<file path="config.mk">
export PLATFORM = ihp-sg13g2
export DESIGN_NAME = simmem_waddr_ingress_flat
export DESIGN_NICKNAME = d
export VERILOG_FILES = /design/src/rtl/simmem_pkg.sv /design/src/rtl/simmem_waddr_ingress_if.sv /design/src/rtl/simmem_ingress_fifo.sv /design/src/rtl/simmem_waddr_ingress.sv /design/src/flat_wrapper.sv
export SDC_FILE = /design/constraint.sdc
export NUM_CORES = 1
export LEC_CHECK = 0
export ABC_AREA = 1
export BUFFER_PORTS_ARGS = -buffer_cell sg13g2_buf_2
export CELL_PAD_IN_SITES_DETAIL_PLACEMENT = 1
export CELL_PAD_IN_SITES_GLOBAL_PLACEMENT = 1
export CORE_MARGIN = 30
export CORE_UTILIZATION = 47
export CTS_CLUSTER_DIAMETER = 40
export DETAILED_ROUTE_END_ITERATION = 8
export PLACE_DENSITY_LB_ADDON = 0.1
export SLEW_MARGIN = 20
export SYNTH_ARGS = -nofsm -noshare
export SYNTH_HDL_FRONTEND = slang
export SYNTH_HIERARCHICAL = 1
export SYNTH_SLANG_ARGS = --single-unit
</file>
<file path="constraint.sdc">
create_clock -name clk_i -period 1.6 [get_ports clk_i]
set_input_delay 0.08 -clock clk_i [delete_from_list [all_inputs] [get_ports clk_i]]
set_output_delay 0.08 -clock clk_i [all_outputs]
set_load 0.1 [all_outputs]
</file>
<file path="src/rtl/simmem_pkg.sv">
// Shared types and sizing constants for the simulated write-only memory controller.
// The write-address ingress stage takes its default FIFO depth and outstanding cap from here.
package simmem_pkg;

  localparam int unsigned IdWidth   = 6;
  localparam int unsigned AddrWidth = 32;

  localparam int unsigned WriteRespBankTotalCapacity = 16;

  localparam int unsigned WaddrIngressDepth          = 4;
  localparam int unsigned WaddrIngressMaxOutstanding = 8;

  typedef struct packed {
    logic [IdWidth-1:0]   id;
    logic [AddrWidth-1:0] addr;
    logic [7:0]           burst_len;
    logic [2:0]           burst_size;
  } waddr_req_t;

endpackage

</file>
<file path="src/rtl/simmem_waddr_ingress_if.sv">
// Write-address handshake bundle between the requester, the ingress stage and the controller.
// The slave modport is the ingress stage's view; master is the view of the surrounding logic.
interface simmem_waddr_ingress_if;
  import simmem_pkg::*;

  logic       in_valid_i;
  logic       in_ready_o;
  waddr_req_t in_data_i;
  logic       out_valid_o;
  logic       out_ready_i;
  waddr_req_t out_data_o;

  modport slave (
    input  in_valid_i, in_data_i, out_ready_i,
    output in_ready_o, out_valid_o, out_data_o
  );

  modport master (
    output in_valid_i, in_data_i, out_ready_i,
    input  in_ready_o, out_valid_o, out_data_o
  );

endinterface

</file>
<file path="src/rtl/simmem_ingress_fifo.sv">
// Small register FIFO for write-address requests: wrapping pointers plus a separate
// occupancy counter, so full/empty are plain compares on registered state.
module simmem_ingress_fifo
  import simmem_pkg::*;
#(
  parameter  int unsigned Depth = 4,
  localparam int unsigned PtrW  = $clog2(Depth),
  localparam int unsigned OccW  = $clog2(Depth) + 1
) (
  input  logic            clk_i,
  input  logic            rst_ni,
  input  logic            push_i,
  input  logic            pop_i,
  input  waddr_req_t      data_i,
  output waddr_req_t      data_o,
  output logic [OccW-1:0] occupancy_o,
  output logic            full_o,
  output logic            empty_o
);

  logic [PtrW-1:0] wptr_q, wptr_d;
  logic [PtrW-1:0] rptr_q, rptr_d;
  logic [OccW-1:0] occ_q, occ_d;
  waddr_req_t      mem_q [Depth];
  waddr_req_t      mem_d [Depth];

  always_comb begin
    wptr_d = wptr_q;
    rptr_d = rptr_q;
    occ_d  = occ_q;
    mem_d  = mem_q;
    if (push_i) begin
      mem_d[wptr_q] = data_i;
      wptr_d        = wptr_q + PtrW'(1);
    end
    if (pop_i) begin
      rptr_d = rptr_q + PtrW'(1);
    end
    case ({push_i, pop_i})
      2'b10:   occ_d = occ_q + OccW'(1);
      2'b01:   occ_d = occ_q - OccW'(1);
      default: occ_d = occ_q;
    endcase
  end

  always_ff @(posedge clk_i or negedge rst_ni) begin
    if (!rst_ni) begin
      wptr_q <= '0;
      rptr_q <= '0;
      occ_q  <= '0;
      for (int i = 0; i < Depth; i++) begin
        mem_q[i] <= '0;
      end
    end else begin
      wptr_q <= wptr_d;
      rptr_q <= rptr_d;
      occ_q  <= occ_d;
      mem_q  <= mem_d;
    end
  end

  assign data_o      = mem_q[rptr_q];
  assign occupancy_o = occ_q;
  assign full_o      = (occ_q == OccW'(Depth));
  assign empty_o     = (occ_q == '0);

endmodule

</file>
<file path="src/rtl/simmem_waddr_ingress.sv">
// Write-address ingress: buffers requests and caps in-flight writes ahead of the controller.
// Optional counters are enabled with `define SIMMEM_WADDR_INGRESS_STATS_EN.
module simmem_waddr_ingress
  import simmem_pkg::*;
#(
  parameter  int unsigned Depth          = WaddrIngressDepth,
  parameter  int unsigned MaxOutstanding = WaddrIngressMaxOutstanding,
  localparam int unsigned OccW           = $clog2(Depth) + 1,
  localparam int unsigned OutsW          = $clog2(MaxOutstanding + 1)
) (
  input  logic                   clk_i,
  input  logic                   rst_ni,
  simmem_waddr_ingress_if.slave  bus,
  input  logic                   wresp_done_i,
  output logic [OccW-1:0]        occupancy_o,
  output logic [OutsW-1:0]       outstanding_o,
  output logic                   err_o
`ifdef SIMMEM_WADDR_INGRESS_STATS_EN
  ,
  output logic [31:0]            stat_accepted_o,
  output logic [31:0]            stat_throttle_cycles_o
`endif
);

  logic             push;
  logic             pop;
  logic             full;
  logic             empty;
  logic             throttled;
  logic [OutsW-1:0] outstanding_q, outstanding_d;
  logic             err_q, err_d;

  simmem_ingress_fifo #(
    .Depth (Depth)
  ) u_fifo (
    .clk_i       (clk_i),
    .rst_ni      (rst_ni),
    .push_i      (push),
    .pop_i       (pop),
    .data_i      (bus.in_data_i),
    .data_o      (bus.out_data_o),
    .occupancy_o (occupancy_o),
    .full_o      (full),
    .empty_o     (empty)
  );

  // A response retiring this cycle frees a slot, so a throttled head may pop immediately.
  assign throttled       = (outstanding_q == OutsW'(MaxOutstanding));
  assign bus.in_ready_o  = !full;
  assign bus.out_valid_o = !empty && (!throttled || wresp_done_i);
  assign push            = bus.in_valid_i && !full;
  assign pop             = bus.out_valid_o && bus.out_ready_i;

  always_comb begin
    outstanding_d = outstanding_q;
    err_d         = err_q;
    if (pop && !wresp_done_i) begin
      outstanding_d = outstanding_q + OutsW'(1);
    end else if (!pop && wresp_done_i) begin
      if (outstanding_q == '0) begin
        err_d = 1'b1;
      end else begin
        outstanding_d = outstanding_q - OutsW'(1);
      end
    end
  end

  always_ff @(posedge clk_i or negedge rst_ni) begin
    if (!rst_ni) begin
      outstanding_q <= '0;
      err_q         <= 1'b0;
    end else begin
      outstanding_q <= outstanding_d;
      err_q         <= err_d;
    end
  end

  assign outstanding_o = outstanding_q;
  assign err_o         = err_q;

`ifdef SIMMEM_WADDR_INGRESS_STATS_EN
  logic [31:0] stat_accepted_q, stat_accepted_d;
  logic [31:0] stat_throttle_q, stat_throttle_d;

  always_comb begin
    stat_accepted_d = stat_accepted_q;
    stat_throttle_d = stat_throttle_q;
    if (push && (stat_accepted_q != '1)) begin
      stat_accepted_d = stat_accepted_q + 32'd1;
    end
    if (!empty && throttled && (stat_throttle_q != '1)) begin
      stat_throttle_d = stat_throttle_q + 32'd1;
    end
  end

  always_ff @(posedge clk_i or negedge rst_ni) begin
    if (!rst_ni) begin
      stat_accepted_q <= '0;
      stat_throttle_q <= '0;
    end else begin
      stat_accepted_q <= stat_accepted_d;
      stat_throttle_q <= stat_throttle_d;
    end
  end

  assign stat_accepted_o        = stat_accepted_q;
  assign stat_throttle_cycles_o = stat_throttle_q;
`endif

endmodule

</file>
<file path="src/flat_wrapper.sv">
// flat-port wrapper written by rule: the top's interface ports become plain ports
module simmem_waddr_ingress_flat import simmem_pkg::*;
#(
  parameter  int unsigned Depth          = WaddrIngressDepth,
  parameter  int unsigned MaxOutstanding = WaddrIngressMaxOutstanding,
  localparam int unsigned OccW           = $clog2(Depth) + 1,
  localparam int unsigned OutsW          = $clog2(MaxOutstanding + 1)
)
  (clk_i, rst_ni, wresp_done_i, occupancy_o, outstanding_o, err_o, bus_in_valid_i, bus_in_data_i, bus_out_ready_i, bus_in_ready_o, bus_out_valid_o, bus_out_data_o);
  simmem_waddr_ingress_if bus_i ();
  input  logic clk_i;
  input  logic rst_ni;
  input  logic wresp_done_i;
  output logic [OccW-1:0] occupancy_o;
  output logic [OutsW-1:0] outstanding_o;
  output logic err_o;
  input wire logic [$bits(bus_i.in_valid_i)-1:0] bus_in_valid_i;
  input wire logic [$bits(bus_i.in_data_i)-1:0] bus_in_data_i;
  input wire logic [$bits(bus_i.out_ready_i)-1:0] bus_out_ready_i;
  output wire logic [$bits(bus_i.in_ready_o)-1:0] bus_in_ready_o;
  output wire logic [$bits(bus_i.out_valid_o)-1:0] bus_out_valid_o;
  output wire logic [$bits(bus_i.out_data_o)-1:0] bus_out_data_o;
  assign bus_i.in_valid_i = bus_in_valid_i;
  assign bus_i.in_data_i = bus_in_data_i;
  assign bus_i.out_ready_i = bus_out_ready_i;
  assign bus_in_ready_o = bus_i.in_ready_o;
  assign bus_out_valid_o = bus_i.out_valid_o;
  assign bus_out_data_o = bus_i.out_data_o;
  simmem_waddr_ingress #(.Depth(Depth), .MaxOutstanding(MaxOutstanding)) u_core (.clk_i(clk_i), .rst_ni(rst_ni), .bus(bus_i), .wresp_done_i(wresp_done_i), .occupancy_o(occupancy_o), .outstanding_o(outstanding_o), .err_o(err_o));
endmodule
</file>
=== After elaboration in Yosys (flattened, before gate mapping) ===
Index checks and enable logic that the tools add are counted.

* Bits in registers: 208
* Bits in latches: 0
* Bits in writable memories: 0
* ROM bits: 0
* Input bits: 54
* Output and inout bits: 59
* Logic and storage cells: 66
* Memories: 0

* $add $sub $neg: 6
* $mul: 0
* Div/mod/pow operators: 0
* $lt $le $gt $ge: 3
* Equality and inequality tests: 5
* Shift-type cells: 0
* Muxes and demuxes: 10
* Bitwise operators: 3
* Reduce and logical (&&, ||, !) cells: 18

{| class="wikitable"
|+ Operator list
! kind !! count
|-
| $bwmux W196 || 1
|-
| $mux W49 || 3
|-
| $bmux W49 S2 || 1
|-
| $demux W49 S2 || 1
|-
| $mux W4 || 3
|-
| $ge A3 B3 Y1 const B || 2
|-
| $logic_and A1 B1 Y1 || 6
|-
| $not A2 Y3 || 2
|-
| $pmux W3 S2 || 1
|-
| $logic_not A1 Y1 || 5
|-
| $add A2 B1 Y2 const B || 2
|-
| $add A4 B1 Y4 const B || 1
|-
| $eq A4 B4 Y1 const B || 1
|-
| $logic_not A4 Y1 || 1
|-
| $reduce_bool A2 Y1 || 2
|-
| $sub A4 B1 Y4 const B || 1
|-
| $add A3 B1 Y3 const B || 1
|-
| $eq A3 B3 Y1 const B || 1
|-
| $logic_not A3 Y1 || 1
|-
| $lt A3 B1 Y1 const B || 1
|-
| $reduce_and A3 Y1 || 1
|-
| $sub A3 B1 Y3 const B || 1
|-
| $eq A2 B1 Y1 const B || 1
|-
| $eq A2 B2 Y1 const B || 1
|-
| 4 further kinds || 4
|}

=== Depth between registers and ports, before layout ===
Gate-level depths: netlist of run 1.

* Depth after elaboration: 9
* Mapped depth: 12
* Gate-level depth less buffers: 11

=== Cells and area by module ===
The synthesis of run 1 kept the hierarchy.

{| class="wikitable"
|+ By module, submodules not included
! module !! instances !! cells each !! area each (µm²) !! seq. area each (µm²)
|-
| simmem_ingress_fifo || 1 || 1001 || 16926.5 || 9944.7
|-
| simmem_waddr_ingress || 1 || 54 || 675.0 || 244.9
|}

=== Worst setup path before layout of run 1 ===
OpenSTA, ideal clock, no wires.

* Path kind: reg-to-reg
* From: register u_core.u_fifo.occ_q[0], in the netlist u_core/u_fifo/occupancy_o[0]
* To: register u_core/u_fifo/mem_q[147] (netlist name)
* Setup time: 126 ps
* Arrival: 1370 ps
* Required time: 1474 ps
* Slack: 104 ps
* Stages on the path, launching flop included: 13
* Path buffers: 4
* Clock period less this slack: 1496 ps
* Cell sequence: dfrbpq_1 > nor2_1 > inv_1 > nor2_1 > nor2b_1 > buf_8 > inv_4 > nor2_2 > nand2_2 > buf_8 > buf_16 > buf_16 > o21ai_1

* Longest elaborated chain between the ends: 3

{| class="wikitable"
|+ RTL lines
! element !! RTL line !! source
|-
| from (decl) || simmem_ingress_fifo.sv:23 || <nowiki>logic [OccW-1:0] occ_q, occ_d;</nowiki>
|-
| from (signal assigned) || simmem_ingress_fifo.sv:50 || <nowiki>occ_q <= '0;</nowiki>
|-
| from (signal assigned) || simmem_ingress_fifo.sv:57 || <nowiki>occ_q <= occ_d;</nowiki>
|-
| $eq A3 B3 Y1 || simmem_ingress_fifo.sv:64 || <nowiki>assign full_o = (occ_q == OccW'(Depth));</nowiki>
|-
| named net u_core.full || simmem_waddr_ingress.sv:27 || <nowiki>logic full;</nowiki>
|-
| $logic_not A1 Y1 || simmem_waddr_ingress.sv:51 || <nowiki>assign push = bus.in_valid_i && !full;</nowiki>
|-
| $logic_and A1 B1 Y1 || simmem_waddr_ingress.sv:51 ||
|-
| named net u_core.push || simmem_waddr_ingress.sv:25 || <nowiki>logic push;</nowiki>
|-
| to (signal assigned) || simmem_ingress_fifo.sv:58 || <nowiki>mem_q <= mem_d;</nowiki>
|-
| to (decl) || simmem_ingress_fifo.sv:24 || <nowiki>waddr_req_t mem_q [Depth];</nowiki>
|}

The timed path passes the listed nets, and every way through them passes these cells.
A chain may end at the register's enable or synchronous reset.

=== Worst setup path after layout of run 1 ===
* From: register u_core.u_fifo.rptr_q[0]
* To: output bus_out_data_o[26]

* Longest elaborated chain between the ends: 4

{| class="wikitable"
|+ RTL lines
! element !! RTL line !! source
|-
| from (decl) || simmem_ingress_fifo.sv:22 || <nowiki>logic [PtrW-1:0] rptr_q, rptr_d;</nowiki>
|-
| from (signal assigned) || simmem_ingress_fifo.sv:56 || <nowiki>rptr_q <= rptr_d;</nowiki>
|-
| $not A2 Y3 (not written as such) || simmem_ingress_fifo.sv:62 || <nowiki>assign data_o = mem_q[rptr_q];</nowiki>
|-
| $bmux W49 S2 || simmem_ingress_fifo.sv:62 ||
|-
| $mux W49 (not written as such) (2 in a row) || simmem_ingress_fifo.sv:62 ||
|-
| to (decl) || flat_wrapper.sv:22 || <nowiki>output wire logic [$bits(bus_i.out_data_o)-1:0] bus_out_data_o;</nowiki>
|}

No other way between the ends. The select of a mux whose other input is x is not followed.

==> results.toml, run 1 <==
[critical_path]
crit_buf_inv = 4
crit_required_ps = 1520
crit_type = "register to output port"
cpPeakStageDelay_ps = 230
path_cells = "inv_2 > buf_2 > buf_1 > nand2_1 > a22oi_1 > buf_16"
crit_arrival_ps = 1380
cp-start-kind = "register"
slowest_stage = "dfrbpq_2"
critPathTopFamily = "buffers and inverters"
critPathMaxFanout = 8
cp-end-kind = "output port"

[floorplan]
fp.dieW_um = 254
die_area_um2 = 64300
taps = 0
top_level_ports = 113
initial_core_util_pct = 47.3
die_h_um = 254
placement_rows = 51
core_um2 = 37200

[synth]
synth-simple-area-share_pct = 14.9
synth_compound_area_share_pct = 18.4
synth.mux.area_fraction_pct = 0
ys_warn_count = 5
syn_area_um2 = 17600
synthCells = 1055
synth_seq_cells = 208
synth_comb_area_leader = "compound AO/OA/AOI/OAI gates"
synth_fp_nets = 1109
synthFlopType = "dfrbpq_1"
synth_cell_types = 25
synth-xor-area-share_pct = 0.660
post_synth.cell_area_avg_um2 = 16.7
yosysSeqAreaShare_pct = 57.9

[power]
ir_drop_uv = 23200
powerDensity_nw_per_um2 = 1340
leakage_nw = 963

[layout]
layout.cells.most_common = "nand2_1"
fill_cells = 2274
area_growth_syn_to_layout_pct = 31.8
nets = 1373
layout_common_cells = "312 x nand2_1, 207 x dfrbpq_1, 199 x o21ai_1"
drive_gt1_share_pct = 18.3
antenna_cells = 0

[drt]
wirelength_um = 39900
dr.pass1.iters = 4
initialDrtViolationCount = 349
routed-via-count = 8246
vias_per_cell = 6.12
wl_per_cell_um = 29.6
route.detailed.drc = 0
ant_nets = 0

[place]
post-place-ws_ps = 80.3
routabilityCongestion = 0.512
port_buffers = 112
dp_hpwl_um = 29400

[timing]
period_share_pct = 91.5
fmax_mhz = 683
rsz0062_at_grt = "yes"
hold_viol_final = 0
maxSlewViolCount = 0
relSlewSlack_pct = 88.7
tns_ps = 0
drv_fanout = 0
whs_ps = 21.7
setup_viol = 0
period_minus_slack_ps = 1460
finClkSkew_ps = 5.34
tightest_slew_ps = 282
timing.final.ws_setup_ps = 136

[clocking]
clock-root-buffer = "buf_8"
numClockSinks = 208
ctsLongestPathBuffers = 3
numCtsBuffers = 49
clock_latency_ps = 300
cts.clk_slew.worst_paths_ps = 20
h-tree-depth = 3
cts_tree = "done"

[min_path]
min_path_type = "input port to register"

[run_status]
status = "completed"

[grt]
grt_pass1_vias = 8867
grtUsageTotal_pct = 8.02
grt_max_degree = 9
overflow = 0
grt_pass1_wl_um = 61500
antenna_found_initial = 0

[flow_run]
maxCapViolCount = 0
## power by group
part,internal (mW),switching [mW]
Sequential,10.3,0.896
Combinational,5.62,7.99
Clock,4.38,1.93
Total,20.3,10.8
## final timing paths
check / start / to / slack (ps) / cells after the start
max in group asynchronous: rst_ni / u_core/u_fifo/mem_q[102] / 950 / 4
worst min register to register: u_core/err_o / u_core/err_o / 280 / 1
worst max-delay path: u_core/u_fifo/rptr_q[0] / bus_out_data_o[26] / 140 / 6
min in group asynchronous: rst_ni / u_core/u_fifo/mem_q[33] / 180 / 2
worst min-delay path: bus_in_data_i[37] / u_core/u_fifo/mem_q[86] / 20 / 3
worst max register to register: u_core/u_fifo/occupancy_o[0] / u_core/u_fifo/mem_q[18] / 140 / 10
## cells by family (layout without fill, tap and decap cells)
kind of cell              Yosys count  after routing
AOI/OAI and AO/OA                 348            348
xor gates and xnor gates            8              8
and+or+nand+nor                   350            350
DFF                               208            208
buffers and inverters             141            433
## state kept, by name, indices dropped and copies added, names as in the netlist
name and count:
u_core/u_fifo/occupancy_o 3, u_core/outstanding_o 4, u_core/err_o 1, u_core/u_fifo/mem_q 196, u_core/u_fifo/wptr_q 2, u_core/u_fifo/rptr_q 2
## worst min-delay path: cells and delay by family
| family | cells | cell delay (ps) |
|---|---|---|
| AOI/OAI and AO/OA | 1 | 80 |
| buffers and inverters | 2 | 130 |
## area by class of cell
type | count | area, um2 | area share [%]
Clock buffer | 54 | 2170 | 9.34
Clock inverter | 25 | 191 | 0.821
Multi-Input combinational cell | 706 | 5990 | 25.8
Sequential cell | 208 | 10200 | 43.9
Inverter | 64 | 361 | 1.56
Timing Repair Buffer | 290 | 4300 | 18.5
## metal layers
metal / track usage, % / routed length [um] / up-vias / part of all wire [%]
Metal5: 0 / 0 / - / 0
Metal4: 0 / 538 / 0 / 1.3
Metal3: 12.6 / 17500 / 82 / 44
Metal2: 20.3 / 21800 / 3906 / 55
Metal1: - / - / 4258 / -
## stage by stage
stage / power, mW / instance area (um2) / utilization [%] / std cells
2_1_floorplan: 18.6 / 17600 / - / 1055
3_3_place_gp: 24.5 / 20700 / 55.6 / 1262
3_5_place_dp: 24.8 / 20700 / 55.6 / 1262
4_1_cts: 31.3 / 23100 / 62.2 / 1346
5_1_grt: 32.4 / 23200 / 62.4 / 1347
6_report: 31.2 / 23200 / 62.4 / 1347
## timing repair
item,4_1_cts,5_1_grt
cloned,0,0
resized for setup,7,23
hold buffers,5,1
pin swaps,3,10
hold endpoints to repair,5,1
setup buffers,0,0
endpoints found under the setup margin,26,86
## cell usage after synthesis, types with 6 or more instances
| cell | instances | area (um2) |
|---|---|---|
| xnor2_1 | 6 | 87.1 |
| a22oi_1 | 49 | 532 |
| a21oi_1 | 100 | 907 |
| buf_4 | 20 | 290 |
| dfrbpq_1 | 208 | 10200 |
| buf_1 | 21 | 152 |
| buf_8 | 6 | 142 |
| nand2_1 | 312 | 2260 |
| nand3_1 | 10 | 90.7 |
| buf_16 | 6 | 272 |
| nor2_1 | 10 | 72.6 |
| o21ai_1 | 199 | 1810 |
| buf_2 | 24 | 218 |
| inv_1 | 61 | 332 |
Note: power is estimated with default switching activity, not from simulation.
==> inputs of run 2 (changes only) <==
Settings changed: BUFFER_PORTS_ARGS -buffer_cell sg13g2_buf_2 to default, CORE_UTILIZATION 47 to 50, DONT_BUFFER_PORTS from default to 1, MAX_ROUTING_LAYER from default to Metal4.
==> run 2 against run 1 <==
Net effect: the run now ends with hold timing unresolved; worst hold slack got worse by 100 ps; cell area fell by 2.6%; global-route usage rose by 3.6 points; final cell count fell by 3.1%; clock skew rose by 2.4 ps; critical path depth rose by 4; count of clock-buffer cells in the layout rose by 16; die area fell by 4.6%; utilization rose by 2.8 points; critical path type is now register to register; critical endpoint is now u_core/u_fifo/mem_q[37].
==> results.toml, run 2 (synthesis results as in run 1) <==
[clocking]
post-cts-setup-buffers = 0
numClockSinks = 208
cts_tree = "done"
cts.clk_slew.worst_paths_ps = 20
h-tree-depth = 3
numCtsBuffers = 50
ctsLongestPathBuffers = 3
clock_latency_ps = 320
clock-root-buffer = "buf_8"

[grt]
grt_pass1_vias = 8767
grt_max_degree = 206
grtUsageTotal_pct = 11.6
overflow = 0
antenna_found_initial = 0
grt_pass1_wl_um = 61300

[layout]
regMostFlops = "u_core/u_fifo/mem_q"
largest_reg_flops = 196
nets = 1322
antenna_cells = 0
layout.cells.most_common = "nand2_1"
fill_cells = 2060
area_growth_syn_to_layout_pct = 28.3
layout_common_cells = "312 x nand2_1, 206 x dfrbpq_1, 199 x o21ai_1"
drive_gt1_share_pct = 14.5

[floorplan]
top_level_ports = 113
placement_rows = 49
die_area_um2 = 61300
fp.dieW_um = 248
initial_core_util_pct = 50.8
die_h_um = 248
core_um2 = 34700
taps = 0

[timing]
period_minus_slack_ps = 1490
relSlewSlack_pct = 79.7
rsz0062_at_grt = "no"
drv_fanout = 0
tns_ps = 0
fmax_mhz = 673
maxSlewViolCount = 0
setup_viol = 0
hold_viol_final = 73
tightest_slew_ps = 510
finClkSkew_ps = 7.77
whs_ps = -80.1
period_share_pct = 92.8

[drt]
wl_metal2_um = 21500
vias_per_cell = 6.17
wl_per_cell_um = 30.0
dr.pass1.iters = 4
initialDrtViolationCount = 306
ant_nets = 0
wirelength_um = 39100
route.detailed.drc = 0
dr_wl_metal4_um = 312
wl_metal3_um = 17300
routed-via-count = 8052

[flow_run]
maxCapViolCount = 0

[run_status]
status = "finished, violations left"
violations = "hold timing"

[critical_path]
regToRegEndpoint = "u_core/u_fifo/mem_q[37]"
endpoint = "u_core/u_fifo/mem_q[37]"
crit_required_ps = 1770
worstReg2RegStart = "u_core/u_fifo/occupancy_o[1]"
crit_type = "register to register"
cp-end-kind = "register"
crit_arrival_ps = 1650
r2r_cells = 10
r2r_slack_ps = 110
cp-startpoint = "u_core/u_fifo/occupancy_o[1]"
critPathMaxFanout = 8
cp-start-kind = "register"

[place]
routabilityCongestion = 0.644
port_buffers = 0
dp_hpwl_um = 26500

[min_path]
min_path_type = "input port to asynchronous set/reset pin"
## run 2: cell count changes in the layout (fill, tap and decap cells not counted), moves of 4 or more
cell / change
buf_1: -27
buf_16: -40
buf_2: -68
buf_4: -9
buf_8: +60
dlygate4sd3_1: +48
inv_1: -4
inv_4: -4
## run 2: worst min path at each step
| stage | from | end | slack, ps |
|---|---|---|---|
| 2_1_floorplan | rst_ni | u_core/err_o | 180 |
| 6_report | rst_ni | u_core/u_fifo/mem_q[182] | -80 |
| 4_1_cts | rst_ni | u_core/u_fifo/mem_q[179] | 8 |
| 5_1_grt | rst_ni | u_core/u_fifo/mem_q[182] | 1 |
| 3_3_place_gp | wresp_done_i | u_core/err_o | 220 |
| 3_5_place_dp | wresp_done_i | u_core/err_o | 230 |
## run 2: timing repair
item,in CTS,in global routing
endpoints found under the hold margin,201,1
gates cloned,0,0
setup endpoints to repair,10,51
hold buffers,53,1
gates resized for setup,3,11
## run 2: stage by stage
step,utilization (%),worst slack [ps],instance area (um2),instances,hold slack (ps)
2_1_floorplan,-,104,17600,1055,177
3_3_place_gp,54.2,157,18800,1161,223
3_5_place_dp,54.2,44.7,18800,1162,231
4_1_cts,65.0,5.16,22600,1304,8.30
5_1_grt,65.1,3.78,22600,1305,1.15
6_report,65.1,115,22600,1305,-80.1
## run 2: layer usage
layer,up-vias,GRT usage [%],share of wire (%)
Metal5,-,-,0
Metal1,4150,-,-
Metal3,63,13.2,44
Metal4,0,0,0.80
Metal2,3839,21.3,55
## run 2: worst max-delay path: stages, from the launching register on
cell and delay (ps):
dfrbpq_1 180, nor2_1 70, inv_1 70, nor2_1 60
nor2b_2 140, buf_1 120, nand3_1 190, buf_8 150
buf_2 120, buf_1 110, o21ai_1 120
## run 2: layout make-up
type                            instances  area [um2]  share of cell area (%)
Sequential cell                       208       10200                    45.1
Multi-Input combinational cell        706        5990                    26.5
Timing Repair Buffer                  238        3170                    14.0
Clock buffer                           70        2740                    12.1
Inverter                               64         357                    1.58
Clock inverter                         19         143                   0.635
Power of run 2 is not shown: default switching activity piles up to over one toggle a cycle in this logic, so the estimate is an artifact.
==> inputs of run 3 (changes only) <==
Settings changed: CORE_UTILIZATION 50 to 46.
==> run 3 against run 2 <==
Net effect: the run still ends with hold timing unresolved; global-route usage down 0.85 points; utilization down 4.9 points; flip-flop and latch count unchanged; sequential share of layout area down 0.21 points; critical path depth fell by 3; first-iteration DRC count increased by 24%; via count shrank 0.86%; critical endpoint is now bus_out_data_o[8].
==> results.toml, run 3 (synthesis results as in run 1) <==
[run_status]
status = "finished, violations left"
violations = "hold timing"

[timing]
maxSlewViolCount = 0
tightest_slew_ps = 515
tns_ps = 0
period_share_pct = 92.0
setup_viol = 0
rsz0062_at_grt = "no"
period_minus_slack_ps = 1470
drv_fanout = 0
relSlewSlack_pct = 79.5
finClkSkew_ps = 9.97
fmax_mhz = 679
hold_viol_final = 95
whs_ps = -98.8

[drt]
ant_nets = 0
wirelength_um = 38400
dr.pass1.iters = 6
vias_per_cell = 6.13
wl_per_cell_um = 29.5
routed-via-count = 7983
initialDrtViolationCount = 380
route.detailed.drc = 0

[critical_path]
crit_required_ps = 1520
crit_top_cell = "buf_8"
crit_arrival_ps = 1390
slowest_stage = "dfrbpq_2"
critPathMaxFanout = 8
cp-end-kind = "output port"
path_cells = "inv_2 > buf_8 > buf_4 > buf_1 > nand2_1 > a22oi_1 > buf_8"
crit_type = "register to output port"
cpPeakStageDelay_ps = 220
cp-start-kind = "register"

[layout]
nets = 1320
drive_gt1_share_pct = 15.1
regMostFlops = "u_core/u_fifo/mem_q"
antenna_cells = 0
layout.cells.most_common = "nand2_1"
area_growth_syn_to_layout_pct = 28.9
largest_reg_flops = 196
regArea_um2 = 10200
layout_common_cells = "312 x nand2_1, 206 x dfrbpq_1, 199 x o21ai_1"
multi_input_area_um2 = 5990
fill_cells = 2282
final_util_pct = 60.3

[grt]
grt_max_degree = 205
grt_pass1_wl_um = 60600
overflow = 0
grt_pass1_vias = 8799
grtUsageTotal_pct = 10.8
antenna_found_initial = 0

[clocking]
numClockSinks = 208
cts.clk_slew.worst_paths_ps = 20
clock_latency_ps = 320
numCtsBuffers = 54
h-tree-depth = 3
cts_tree = "done"
ctsLongestPathBuffers = 3
clock-root-buffer = "buf_8"

[floorplan]
core_um2 = 37700
initial_core_util_pct = 46.7
die_area_um2 = 65300
placement_rows = 51
top_level_ports = 113
fp.dieW_um = 256
taps = 0
die_h_um = 256

[flow_run]
maxCapViolCount = 0

[place]
routabilityCongestion = 0.639
dp_hpwl_um = 26800
port_buffers = 0

[min_path]
min_path_type = "input port to asynchronous set/reset pin"
[run 3: changes by cell type in the layout (fill, tap and decap cells not counted), sizes merged]
cell	before	now
dlygate4sd3	54	52
inv	83	82
[run 3: worst paths after layout]
| path | from | endpoint | slack, ps | cells after the start |
|---|---|---|---|---|
| min in group clk_i | bus_out_ready_i | u_core/err_o | 50 | 3 |
| max in group asynchronous | rst_ni | u_core/u_fifo/mem_q[32] | 1190 | 1 |
| worst max-delay path | u_core/u_fifo/rptr_q[0] | bus_out_data_o[8] | 130 | 7 |
| worst max register to register | u_core/u_fifo/occupancy_o[0] | u_core/u_fifo/mem_q[78] | 200 | 12 |
| worst min register to register | u_core/u_fifo/mem_q[21] | u_core/u_fifo/mem_q[21] | 290 | 2 |
| worst min-delay path | rst_ni | u_core/u_fifo/mem_q[84] | -100 | 0 |
[run 3: routing by layer]
metal   routed length, um  GRT usage [%]
Metal2              20900           19.1
Metal3              17300           12.6
Metal4                186         0.0264
Metal5                  0              -
[run 3: layout make-up]
class / count / share of cell area (%)
Clock inverter: 18 / 0.608
Clock buffer: 74 / 12.5
Multi-Input combinational cell: 706 / 26.4
Timing Repair Buffer: 232 / 14.0
Sequential cell: 208 / 44.9
Inverter: 64 / 1.57
[run 3: timing repair]
action                                  4_1_cts  5_1_grt
resized for setup                             6       13
endpoints found under the setup margin       13       49
hold endpoints to repair                    204        0
hold buffers                                 52        0
pin swaps                                     0        1
setup buffers                                 0        1
[run 3: critical path, delay by kind of cell (launching register included)]
family	cells	cell delay [ps]
DFF	1	220
and+or+nand+nor	1	80
AOI/OAI and AO/OA	1	150
buffers and inverters	5	630
[run 3: through the flow]
| stage | cell area, um2 | worst slack, ps | cells | hold WS, ps |
|---|---|---|---|---|
| final | 22700 | 128 | 1302 | -98.8 |
| after CTS | 22700 | 0.670 | 1301 | 10.2 |
| after global placement | 18800 | 231 | 1156 | 208 |
| after floorplan | 17600 | 104 | 1055 | 177 |
| after global routing | 22700 | 0.916 | 1302 | 0.446 |
| after detailed placement | 18800 | 114 | 1157 | 209 |
Power of run 3 is left out for the same reason.
